<file path="config.mk">
export PLATFORM = ihp-sg13g2
export DESIGN_NAME = ft_telem_stream_mux
export DESIGN_NICKNAME = d
export VERILOG_FILES = /design/src/rtl/ft_telem_pkg.sv /design/src/rtl/ft_telem_stream_mux_rr_arbiter.sv /design/src/rtl/ft_telem_stream_mux.sv
export SDC_FILE = /design/constraint.sdc
export NUM_CORES = 1
export LEC_CHECK = 0
export BUFFER_PORTS_ARGS = -buffer_cell sg13g2_buf_2
export CORE_AREA = 18 18 217 220
export DETAILED_ROUTE_END_ITERATION = 8
export DIE_AREA = 0 0 235 238
export PLACE_DENSITY_LB_ADDON = 0.2
export SLEW_MARGIN = 10
export SYNTH_ARGS = -nofsm -noshare
export SYNTH_HDL_FRONTEND = slang
export SYNTH_SLANG_ARGS = --single-unit
</file>
<file path="constraint.sdc">
create_clock -name clk_128M -period 1.9 [get_ports clk_128M]
set_input_delay 0.38 -clock clk_128M [delete_from_list [all_inputs] [get_ports clk_128M]]
set_output_delay 0.38 -clock clk_128M [all_outputs]
set_load 0.01 [all_outputs]
</file>
<file path="src/rtl/ft_telem_pkg.sv">
// ft_telem_pkg: shared definitions for the FT telemetry stream multiplexer.
//   - default sync byte placed in the top byte of every header word
//   - state encoding for the framing/loopback controller
//   - header field widths and the packet-to-bus word count helper
package ft_telem_pkg;

    localparam logic [7:0]  SYNC_BYTE_DEF = 8'hA5;
    localparam int unsigned SEQ_W         = 4;
    localparam int unsigned CH_FIELD_W    = 4;

    typedef enum logic [1:0] {
        ST_IDLE    = 2'd0,
        ST_HDR     = 2'd1,
        ST_PAYLOAD = 2'd2,
        ST_LOOP    = 2'd3
    } state_e;

    // Number of bus words needed to carry one packet (ceiling division).
    function automatic int unsigned calc_words(input int unsigned pkt_w,
                                               input int unsigned bus_w);
        return (pkt_w + bus_w - 1) / bus_w;
    endfunction

endpackage

</file>
<file path="src/rtl/ft_telem_stream_mux_rr_arbiter.sv">
// rr_arbiter: round-robin arbiter.
//   clk, rst  : clock and synchronous active-high reset
//   req       : request vector
//   accept    : the current grant is taken this cycle; pointer moves to it
//   gnt       : one-hot grant (combinational)
//   gnt_idx   : index of the granted requester
//   gnt_any   : some requester is granted
// The search starts one above the last accepted index and wraps, so after
// reset (pointer = NUM_REQ-1) requester 0 has highest priority.
module rr_arbiter #(
    parameter  int unsigned NUM_REQ = 4,
    localparam int unsigned IDX_W   = (NUM_REQ > 1) ? $clog2(NUM_REQ) : 1
) (
    input  logic               clk,
    input  logic               rst,
    input  logic [NUM_REQ-1:0] req,
    input  logic               accept,
    output logic [NUM_REQ-1:0] gnt,
    output logic [IDX_W-1:0]   gnt_idx,
    output logic               gnt_any
);

    logic [IDX_W-1:0] ptr_q, ptr_d;
    int unsigned      idx;

    always_comb begin
        gnt     = '0;
        gnt_idx = '0;
        gnt_any = 1'b0;
        idx     = 0;
        for (int unsigned off = 1; off <= NUM_REQ; off++) begin
            idx = 32'(ptr_q) + off;
            if (idx >= NUM_REQ) begin
                idx = idx - NUM_REQ;
            end
            if (!gnt_any && req[idx]) begin
                gnt[idx] = 1'b1;
                gnt_idx  = IDX_W'(idx);
                gnt_any  = 1'b1;
            end
        end
    end

    always_comb begin
        ptr_d = ptr_q;
        if (accept && gnt_any) begin
            ptr_d = gnt_idx;
        end
    end

    always_ff @(posedge clk) begin
        if (rst) begin
            ptr_q <= IDX_W'(NUM_REQ - 1);
        end else begin
            ptr_q <= ptr_d;
        end
    end

endmodule

</file>
<file path="src/rtl/ft_telem_stream_mux.sv">
// ft_telem_stream_mux: round-robin telemetry packet framer onto the FT bus,
// with a run-time selectable legacy host loopback path.
//   clk_128M, rst_128M         : clock, synchronous active-high reset
//   mode                       : 0 = loopback, 1 = telemetry
//   in_data/in_valid/in_ready  : NUM_CH packet channels, one-hot accept pulse
//   ui_dout*/ui_dout_get       : host->FPGA side of the ft block
//   ui_din*/ui_din_full        : FPGA->host side of the ft block
//   pkt_count                  : telemetry packets fully sent (wraps)
//   busy                       : header or payload in flight
// Frame: one header {SYNC_BYTE, seq, ch} followed by WORDS payload words,
// MSB first, last word zero-padded in its low bits.
import ft_telem_pkg::*;

module ft_telem_stream_mux #(
    parameter int unsigned NUM_CH    = 4,
    parameter int unsigned PKT_W     = 88,
    parameter int unsigned BUS_W     = 16,
    parameter logic [7:0]  SYNC_BYTE = SYNC_BYTE_DEF
) (
    input  logic                    clk_128M,
    input  logic                    rst_128M,
    input  logic                    mode,
    input  logic [NUM_CH*PKT_W-1:0] in_data,
    input  logic [NUM_CH-1:0]       in_valid,
    output logic [NUM_CH-1:0]       in_ready,
    input  logic [BUS_W-1:0]        ui_dout,
    input  logic [BUS_W/8-1:0]      ui_dout_be,
    input  logic                    ui_dout_empty,
    output logic                    ui_dout_get,
    output logic [BUS_W-1:0]        ui_din,
    output logic [BUS_W/8-1:0]      ui_din_be,
    output logic                    ui_din_valid,
    input  logic                    ui_din_full,
    output logic [31:0]             pkt_count,
    output logic                    busy
);

    localparam int unsigned WORDS  = calc_words(PKT_W, BUS_W);
    localparam int unsigned SH_W   = WORDS * BUS_W;
    localparam int unsigned WCNT_W = (WORDS > 1) ? $clog2(WORDS) : 1;
    localparam int unsigned CH_W   = (NUM_CH > 1) ? $clog2(NUM_CH) : 1;

    state_e                  state_q, state_d;
    logic [SEQ_W-1:0]        seq_q, seq_d;
    logic [SEQ_W-1:0]        hdr_seq_q, hdr_seq_d;
    logic [CH_FIELD_W-1:0]   ch_q, ch_d;
    logic [SH_W-1:0]         sh_q, sh_d;
    logic [WCNT_W-1:0]       wcnt_q, wcnt_d;
    logic [31:0]             pkt_q, pkt_d;

    logic                    arb_en;
    logic [NUM_CH-1:0]       gnt;
    logic [CH_W-1:0]         gnt_idx;
    logic                    gnt_any;
    logic [PKT_W-1:0]        pkt_sel;
    logic [BUS_W-1:0]        hdr_word;
    logic                    consume;

    // Requests are masked outside telemetry IDLE and during reset, so a
    // grant always means the packet is accepted in this cycle.
    assign arb_en = (state_q == ST_IDLE) && mode && !rst_128M;

    rr_arbiter #(
        .NUM_REQ (NUM_CH)
    ) u_arb (
        .clk     (clk_128M),
        .rst     (rst_128M),
        .req     (in_valid & {NUM_CH{arb_en}}),
        .accept  (arb_en),
        .gnt     (gnt),
        .gnt_idx (gnt_idx),
        .gnt_any (gnt_any)
    );

    assign in_ready = gnt;

    always_comb begin
        pkt_sel = '0;
        for (int unsigned i = 0; i < NUM_CH; i++) begin
            if (gnt[i]) begin
                pkt_sel = in_data[i*PKT_W +: PKT_W];
            end
        end
    end

    always_comb begin
        hdr_word                 = '0;
        hdr_word[BUS_W-1 -: 8]   = SYNC_BYTE;
        hdr_word[7:0]            = {hdr_seq_q, ch_q};
    end

    // Bus outputs: framed words from registered state, or the legacy
    // combinational pass-through while in LOOP.
    always_comb begin
        ui_din       = '0;
        ui_din_be    = '0;
        ui_din_valid = 1'b0;
        ui_dout_get  = 1'b0;
        case (state_q)
            ST_HDR: begin
                ui_din_valid = 1'b1;
                ui_din       = hdr_word;
                ui_din_be    = '1;
            end
            ST_PAYLOAD: begin
                ui_din_valid = 1'b1;
                ui_din       = sh_q[SH_W-1 -: BUS_W];
                ui_din_be    = '1;
            end
            ST_LOOP: begin
                ui_dout_get  = !ui_din_full;
                ui_din_valid = !ui_dout_empty;
                ui_din       = ui_dout;
                ui_din_be    = ui_dout_be;
            end
            default: ;
        endcase
    end

    assign consume   = ui_din_valid && !ui_din_full;
    assign busy      = (state_q == ST_HDR) || (state_q == ST_PAYLOAD);
    assign pkt_count = pkt_q;

    always_comb begin
        state_d   = state_q;
        seq_d     = seq_q;
        hdr_seq_d = hdr_seq_q;
        ch_d      = ch_q;
        sh_d      = sh_q;
        wcnt_d    = wcnt_q;
        pkt_d     = pkt_q;
        case (state_q)
            ST_IDLE: begin
                if (!mode) begin
                    state_d = ST_LOOP;
                end else if (gnt_any) begin
                    state_d                = ST_HDR;
                    hdr_seq_d              = seq_q;
                    seq_d                  = seq_q + SEQ_W'(1);
                    ch_d                   = CH_FIELD_W'(gnt_idx);
                    sh_d                   = '0;
                    sh_d[SH_W-1 -: PKT_W]  = pkt_sel;
                end
            end
            ST_HDR: begin
                if (consume) begin
                    state_d = ST_PAYLOAD;
                    wcnt_d  = '0;
                end
            end
            ST_PAYLOAD: begin
                if (consume) begin
                    sh_d = sh_q << BUS_W;
                    if (wcnt_q == WCNT_W'(WORDS - 1)) begin
                        pkt_d   = pkt_q + 32'd1;
                        state_d = ST_IDLE;
                    end else begin
                        wcnt_d = wcnt_q + WCNT_W'(1);
                    end
                end
            end
            ST_LOOP: begin
                if (mode) begin
                    state_d = ST_IDLE;
                end
            end
            default: state_d = ST_IDLE;
        endcase
    end

    always_ff @(posedge clk_128M) begin
        if (rst_128M) begin
            state_q   <= ST_IDLE;
            seq_q     <= '0;
            hdr_seq_q <= '0;
            ch_q      <= '0;
            sh_q      <= '0;
            wcnt_q    <= '0;
            pkt_q     <= '0;
        end else begin
            state_q   <= state_d;
            seq_q     <= seq_d;
            hdr_seq_q <= hdr_seq_d;
            ch_q      <= ch_d;
            sh_q      <= sh_d;
            wcnt_q    <= wcnt_d;
            pkt_q     <= pkt_d;
        end
    end

endmodule

</file>
==> flow_metrics.py, run 1 <==
metrics = {
    "place": {
        "gp_congestion": 0.591,
        "io_buffers": 435,
        "numPlacedInstances": 1876,
        "hpwl_mm": 48.9,
    },
    "status": {
        "outcome": "finished, violations left",
        "violations": "fanout limit",
    },
    "layout": {
        "fillers": 2213,
        "fin_cells": 1937,
        "multi_input_area_um2": 8780,
        "regArea_um2": 6710,
        "layout.nets": 2309,
        "diodes": 0,
        "area_growth_pct": 39.2,
        "drive_gt1_share_pct": 27.6,
    },
    "pwr": {
        "sw_frac_of_total_pct": 21.0,
        "power_mw": 9.18,
        "p_sw_mw": 1.93,
        "cellLeakagePower_nw": 1100,
        "comb_power_share_pct": 14.0,
        "p_seq_share_pct": 46.5,
        "max-vdd-ir-drop_uv": 30400,
        "clockPowerShare_pct": 39.5,
        "power.density_nw_per_um2": 375,
        "internal_power_mw": 7.25,
    },
    "route": {
        "routed_wl_mm": 57.6,
        "drt-initial-drc-count": 1007,
        "drtPass1Iterations": 5,
        "via_count": 11800,
        "antenna_left": 0,
        "via_per_inst": 6.08,
        "wire_per_inst_um": 29.7,
        "remaining_drc_errors": 0,
    },
    "yosys": {
        "synth_area_um2": 17600,
        "netlist_instances": 1236,
        "yosysTopAreaCell": "dfrbpq_1",
        "yosys_most_used_dff": "dfrbpq_1",
        "synth.yosys.warnings": 1,
        "synth_top_area_share_pct": 38.2,
        "ys_ff_latch": 137,
        "netlist-cell-type-count": 32,
        "yosys.cell_count.top_type": "a221oi_1",
        "seq_area_frac_synth_pct": 38.2,
        "syn_area_per_cell_um2": 14.2,
        "synth.area.top_cells": "dfrbpq_1, a221oi_1, a21oi_1",
        "synth_common_cells": "a221oi_1, dfrbpq_1, nand2_1",
    },
    "hold_path": {
        "hp-class": "input pin to register",
    },
    "grt": {
        "antenna_found_initial": 0,
        "track_usage_pct": 13.1,
        "grt_max_degree": 17,
        "grt_pass1_vias": 11800,
        "grt_pass1_wl_mm": 84.3,
        "grt_remaining_overflow": 0,
    },
    "setup_path": {
        "crit_type": "register to primary output",
        "worst_setup_path_start_kind": "register",
        "crit_path_end_kind": "primary output",
        "required_ns": 1.52,
        "cp_max_fo": 8,
        "arrival_ns": 1.41,
    },
    "timing": {
        "worstMarginPinSlew_ns": 0.398,
        "fmax_mhz": 558,
        "setup_violations": 0,
        "post-route-min-period_ns": 1.79,
        "fin_worst_skew_ns": 0.00621,
        "drv_fanout": 1,
        "hold_slack_ns": 0.183,
        "final-max-slew-violation-count": 0,
        "setup_tns_ns": 0,
        "finalHoldViolCount": 0,
        "rsz0062_at_grt": "true",
        "max_slew_margin_pct": 84.1,
        "fin_crit_sh_pct": 94.4,
    },
    "clock_network": {
        "cts_htree_levels": 5,
        "cts_tree": "done",
        "insertion_delay_ns": 0.37,
        "clk_pin_slew_ns": 0.03,
        "cts_made_buffers": 49,
        "clock-sinks": 137,
        "cts-root-buf": "buf_8",
        "clk_path_buf_depth": 3,
    },
    "die": {
        "die_area_um2": 55900,
        "fp.dieH_um": 238,
        "start_util_pct": 44.2,
        "num_rows": 53,
        "core-area_um2": 39800,
        "io_pins": 436,
        "chipWidth_um": 235,
        "n_tap_cell": 0,
    },
    "flow_run": {
        "cap_violations": 0,
    },
}
==> routing by layer <==
layer,wire [um],global-route usage (%),up-vias
Metal5,0,0,-
Metal4,3290,0.427,0
Metal3,26100,21.2,465
Metal2,28200,31.8,5410
Metal1,-,-,5899
==> cells by family (layout without fill, tap and decap cells) <==
family	after synthesis	after routing	synth area share, %
compound gates	396	396	26.3
xor+xnor	27	27	2.23
buf+inv	260	825	12.0
flops	137	137	38.2
mux	6	6	0.619
other cells	1	137	0.0413
simple gates	409	409	20.7
==> cell usage in the layout, fill, tap and decap left out, types with 44 or more instances in the layout <==
cell,instances
tiehi,137
buf_8,44
inv_1,122
and2_1,79
nand4_1,82
dfrbpq_1,137
buf_1,175
buf_2,459
o21ai_1,90
nand2_1,118
nor2_1,49
a21oi_1,100
a221oi_1,178
==> state kept, by name (all words and copies together), names as in the netlist <==
signal	cells
pkt_count	32
seq_q	4
wcnt_q	3
u_arb.ptr_q	2
state_q	2
hdr_seq_q	4
sh_q	88
ch_q	2
==> repair_timing <==
item,CTS,global route
setup buffers,2,1
hold buffers,0,0
pin swaps,1,1
setup endpoints to repair,2,25
gates resized for setup,2,11
==> critical path, stage by stage (launching register included) <==
cell	delay [ns]
dfrbpq_1	0.22
buf_1	0.18
buf_2	0.15
buf_2	0.14
and2_1	0.11
a21oi_1	0.04
o21ai_1	0.09
buf_2	0.11
==> power by group through the flow <==
stage | sequential, mW | combinational (mW) | clock (mW)
floorplan | 4.26 | 0.726 | 0
global route | 4.29 | 1.41 | 3.80
global placement | 4.30 | 1.23 | 0
CTS | 4.27 | 1.26 | 3.65
finish | 4.27 | 1.29 | 3.63
detailed placement | 4.30 | 1.25 | 0
==> final timing paths <==
check                     from            end  slack, ns  depth (start not counted)
setup / recovery    state_q[0]      ui_din[5]       0.11                          7
hold reg to reg   hdr_seq_q[3]   hdr_seq_q[3]       0.30                          2
setup reg to reg    state_q[1]       sh_q[37]       0.23                          9
hold / removal        rst_128M  pkt_count[22]       0.18                          2
==> through the flow <==
step	area (um2)	utilization (%)	setup slack, ns
2_1_floorplan	18600	-	0.409
3_3_place_gp	22800	57.4	0.0958
3_5_place_dp	22800	57.4	0.0897
4_1_cts	24400	61.3	0.0251
5_1_grt	24500	61.5	-0.0340
6_report	24500	61.5	0.106
==> area by class of cell <==
cell class,count,share of cell area [%]
Clock buffer,49,6.15
Clock inverter,9,0.200
Inverter,114,2.54
Multi-Input combinational cell,838,35.9
Sequential cell,137,27.4
Tie cell,137,4.06
Timing Repair Buffer,653,23.7
No activity file was read; power rests on OpenSTA's default activity.
==> run 2, diff against run 1 <==
- CORE_AREA: 18 18 217 220 -> 20 20 219 222
- DIE_AREA: 0 0 235 238 -> 0 0 239 242
==> run 2 against run 1 <==
  * The run still ends with fanout limit unresolved
  * Worst hold slack improved by 0.052 ns
  * Routed wire length increased by 3.1%
  * Via count increased by 0.32%
  * Critical path type unchanged
  * Largest power group unchanged
==> flow_metrics.py, run 2 (synthesized netlist as in run 1, its figures left out) <==
metrics = {
    "grt": {
        "grt_max_degree": 17,
        "antenna_found_initial": 0,
        "grt_pass1_vias": 11900,
        "use_metal4_pct": 0.477,
        "metal3_usage_pct": 22.2,
        "grt_util_metal2_pct": 30.8,
        "grt_pass1_wl_mm": 86.7,
        "busiest_layer": "Metal2",
        "grt_remaining_overflow": 0,
        "track_usage_pct": 13.1,
    },
    "pwr": {
        "power.density_nw_per_um2": 376,
        "internal_power_mw": 7.24,
        "max-vdd-ir-drop_uv": 13100,
        "cellLeakagePower_nw": 1050,
        "comb_power_share_pct": 13.8,
        "p_seq_share_pct": 46.6,
        "p_sw_mw": 1.93,
        "sw_frac_of_total_pct": 21.0,
        "clockPowerShare_pct": 39.5,
    },
    "timing": {
        "setup_violations": 0,
        "finalHoldViolCount": 0,
        "setup_tns_ns": 0,
        "max_slew_margin_pct": 87.2,
        "fmax_mhz": 566,
        "fin_crit_sh_pct": 92.9,
        "rsz0062_at_grt": "false",
        "fin_ws_ns": 0.134,
        "final-max-slew-violation-count": 0,
        "fin_worst_skew_ns": 0.0180,
        "hold_slack_ns": 0.235,
        "drv_fanout": 1,
        "post-route-min-period_ns": 1.77,
        "worstMarginPinSlew_ns": 0.320,
    },
    "clock_network": {
        "clk_pin_slew_ns": 0.03,
        "insertion_delay_ns": 0.37,
        "cts_tree": "done",
        "cts.hold.buffers_added": 0,
        "cts_made_buffers": 49,
        "cts-root-buf": "buf_8",
        "clk_path_buf_depth": 3,
        "cts_htree_levels": 5,
        "clock-sinks": 137,
    },
    "place": {
        "hpwl_mm": 50.4,
        "place_ws_ns": 0.0370,
        "io_buffers": 435,
        "gp_congestion": 0.626,
    },
    "die": {
        "core-area_um2": 39100,
        "num_rows": 52,
        "start_util_pct": 45.0,
        "io_pins": 436,
        "chipWidth_um": 239,
        "n_tap_cell": 0,
        "die_area_um2": 57800,
        "fp.dieH_um": 242,
    },
    "route": {
        "remaining_drc_errors": 0,
        "via_per_inst": 6.08,
        "via_count": 11800,
        "wire_per_inst_um": 30.6,
        "drt-initial-drc-count": 843,
        "drtPass1Iterations": 5,
        "routed_wl_mm": 59.4,
        "antenna_left": 0,
    },
    "setup_path": {
        "worst_setup_path_start_kind": "register",
        "crit_type": "register to primary output",
        "crit_path_end_kind": "primary output",
        "cp_max_fo": 8,
        "arrival_ns": 1.39,
        "required_ns": 1.52,
    },
    "layout": {
        "diodes": 0,
        "most-common-layout-cells": "buf_2, buf_1, a221oi_1, dfrbpq_1, tiehi",
        "final_common_cell": "buf_2",
        "layout.nets": 2315,
        "drive_gt1_share_pct": 27.2,
        "largest-register": "sh_q",
        "fin_util_pct": 62.5,
        "largest_reg_flops": 88,
        "area_growth_pct": 38.8,
    },
    "status": {
        "outcome": "finished, violations left",
        "violations": "fanout limit",
    },
    "flow_run": {
        "cap_violations": 0,
    },
    "hold_path": {
        "hp-class": "input pin to register",
    },
}
-- run 2: critical path: stages, from the launching register on --
cell	delay (ns)
dfrbpq_1	0.25
nor2_2	0.16
nand2_2	0.11
nor3_2	0.15
buf_8	0.12
buf_4	0.12
buf_2	0.10
-- run 2: final cells by class --
cell class	instances	area [um2]
fillers	2151	14700
multi-input cells	838	8770
flip-flops and latches	137	6710
repair buffers	659	5760
clock buffers	49	1500
tie cells	137	994
inverters	114	621
clock inverters	9	49.0
-- run 2: worst paths after layout --
path / cells past startpoint / slack [ns] / end / from
worst max-delay path: 6 / 0.13 / in_ready[1] / state_q[1]
worst min-delay path: 3 / 0.23 / sh_q[89] / in_data[345]
worst max register to register: 9 / 0.18 / sh_q[62] / state_q[1]
worst min register to register: 2 / 0.30 / sh_q[19] / sh_q[19]
-- run 2: routing by layer --
layer,wire length (um),vias to the layer above
Metal4,3260,7
Metal1,-,5912
Metal5,9,-
Metal3,27900,463
Metal2,28200,5430
-- run 2: metrics by stage --
stage                     cell area (um2)  std cells  power [mW]
after floorplan                     18600       1372        4.99
after global placement              22800       1878        5.51
after detailed placement            22800       1878        5.54
after CTS                           24300       1938        9.17
after global routing                24400       1943        9.49
final                               24400       1943        9.17
-- run 2: what timing repair did --
item	CTS	global route
resized for setup	0	11
setup endpoints to repair	1	45
pin swaps	1	3
setup buffers	2	5
-- run 2: power groups by stage --
stage          clock, mW  sequential [mW]  combinational, mW
6_report            3.62             4.28               1.27
5_1_grt             3.81             4.29               1.39
4_1_cts             3.65             4.28               1.24
3_5_place_dp           0             4.31               1.23
3_3_place_gp           0             4.30               1.21
2_1_floorplan          0             4.26              0.726
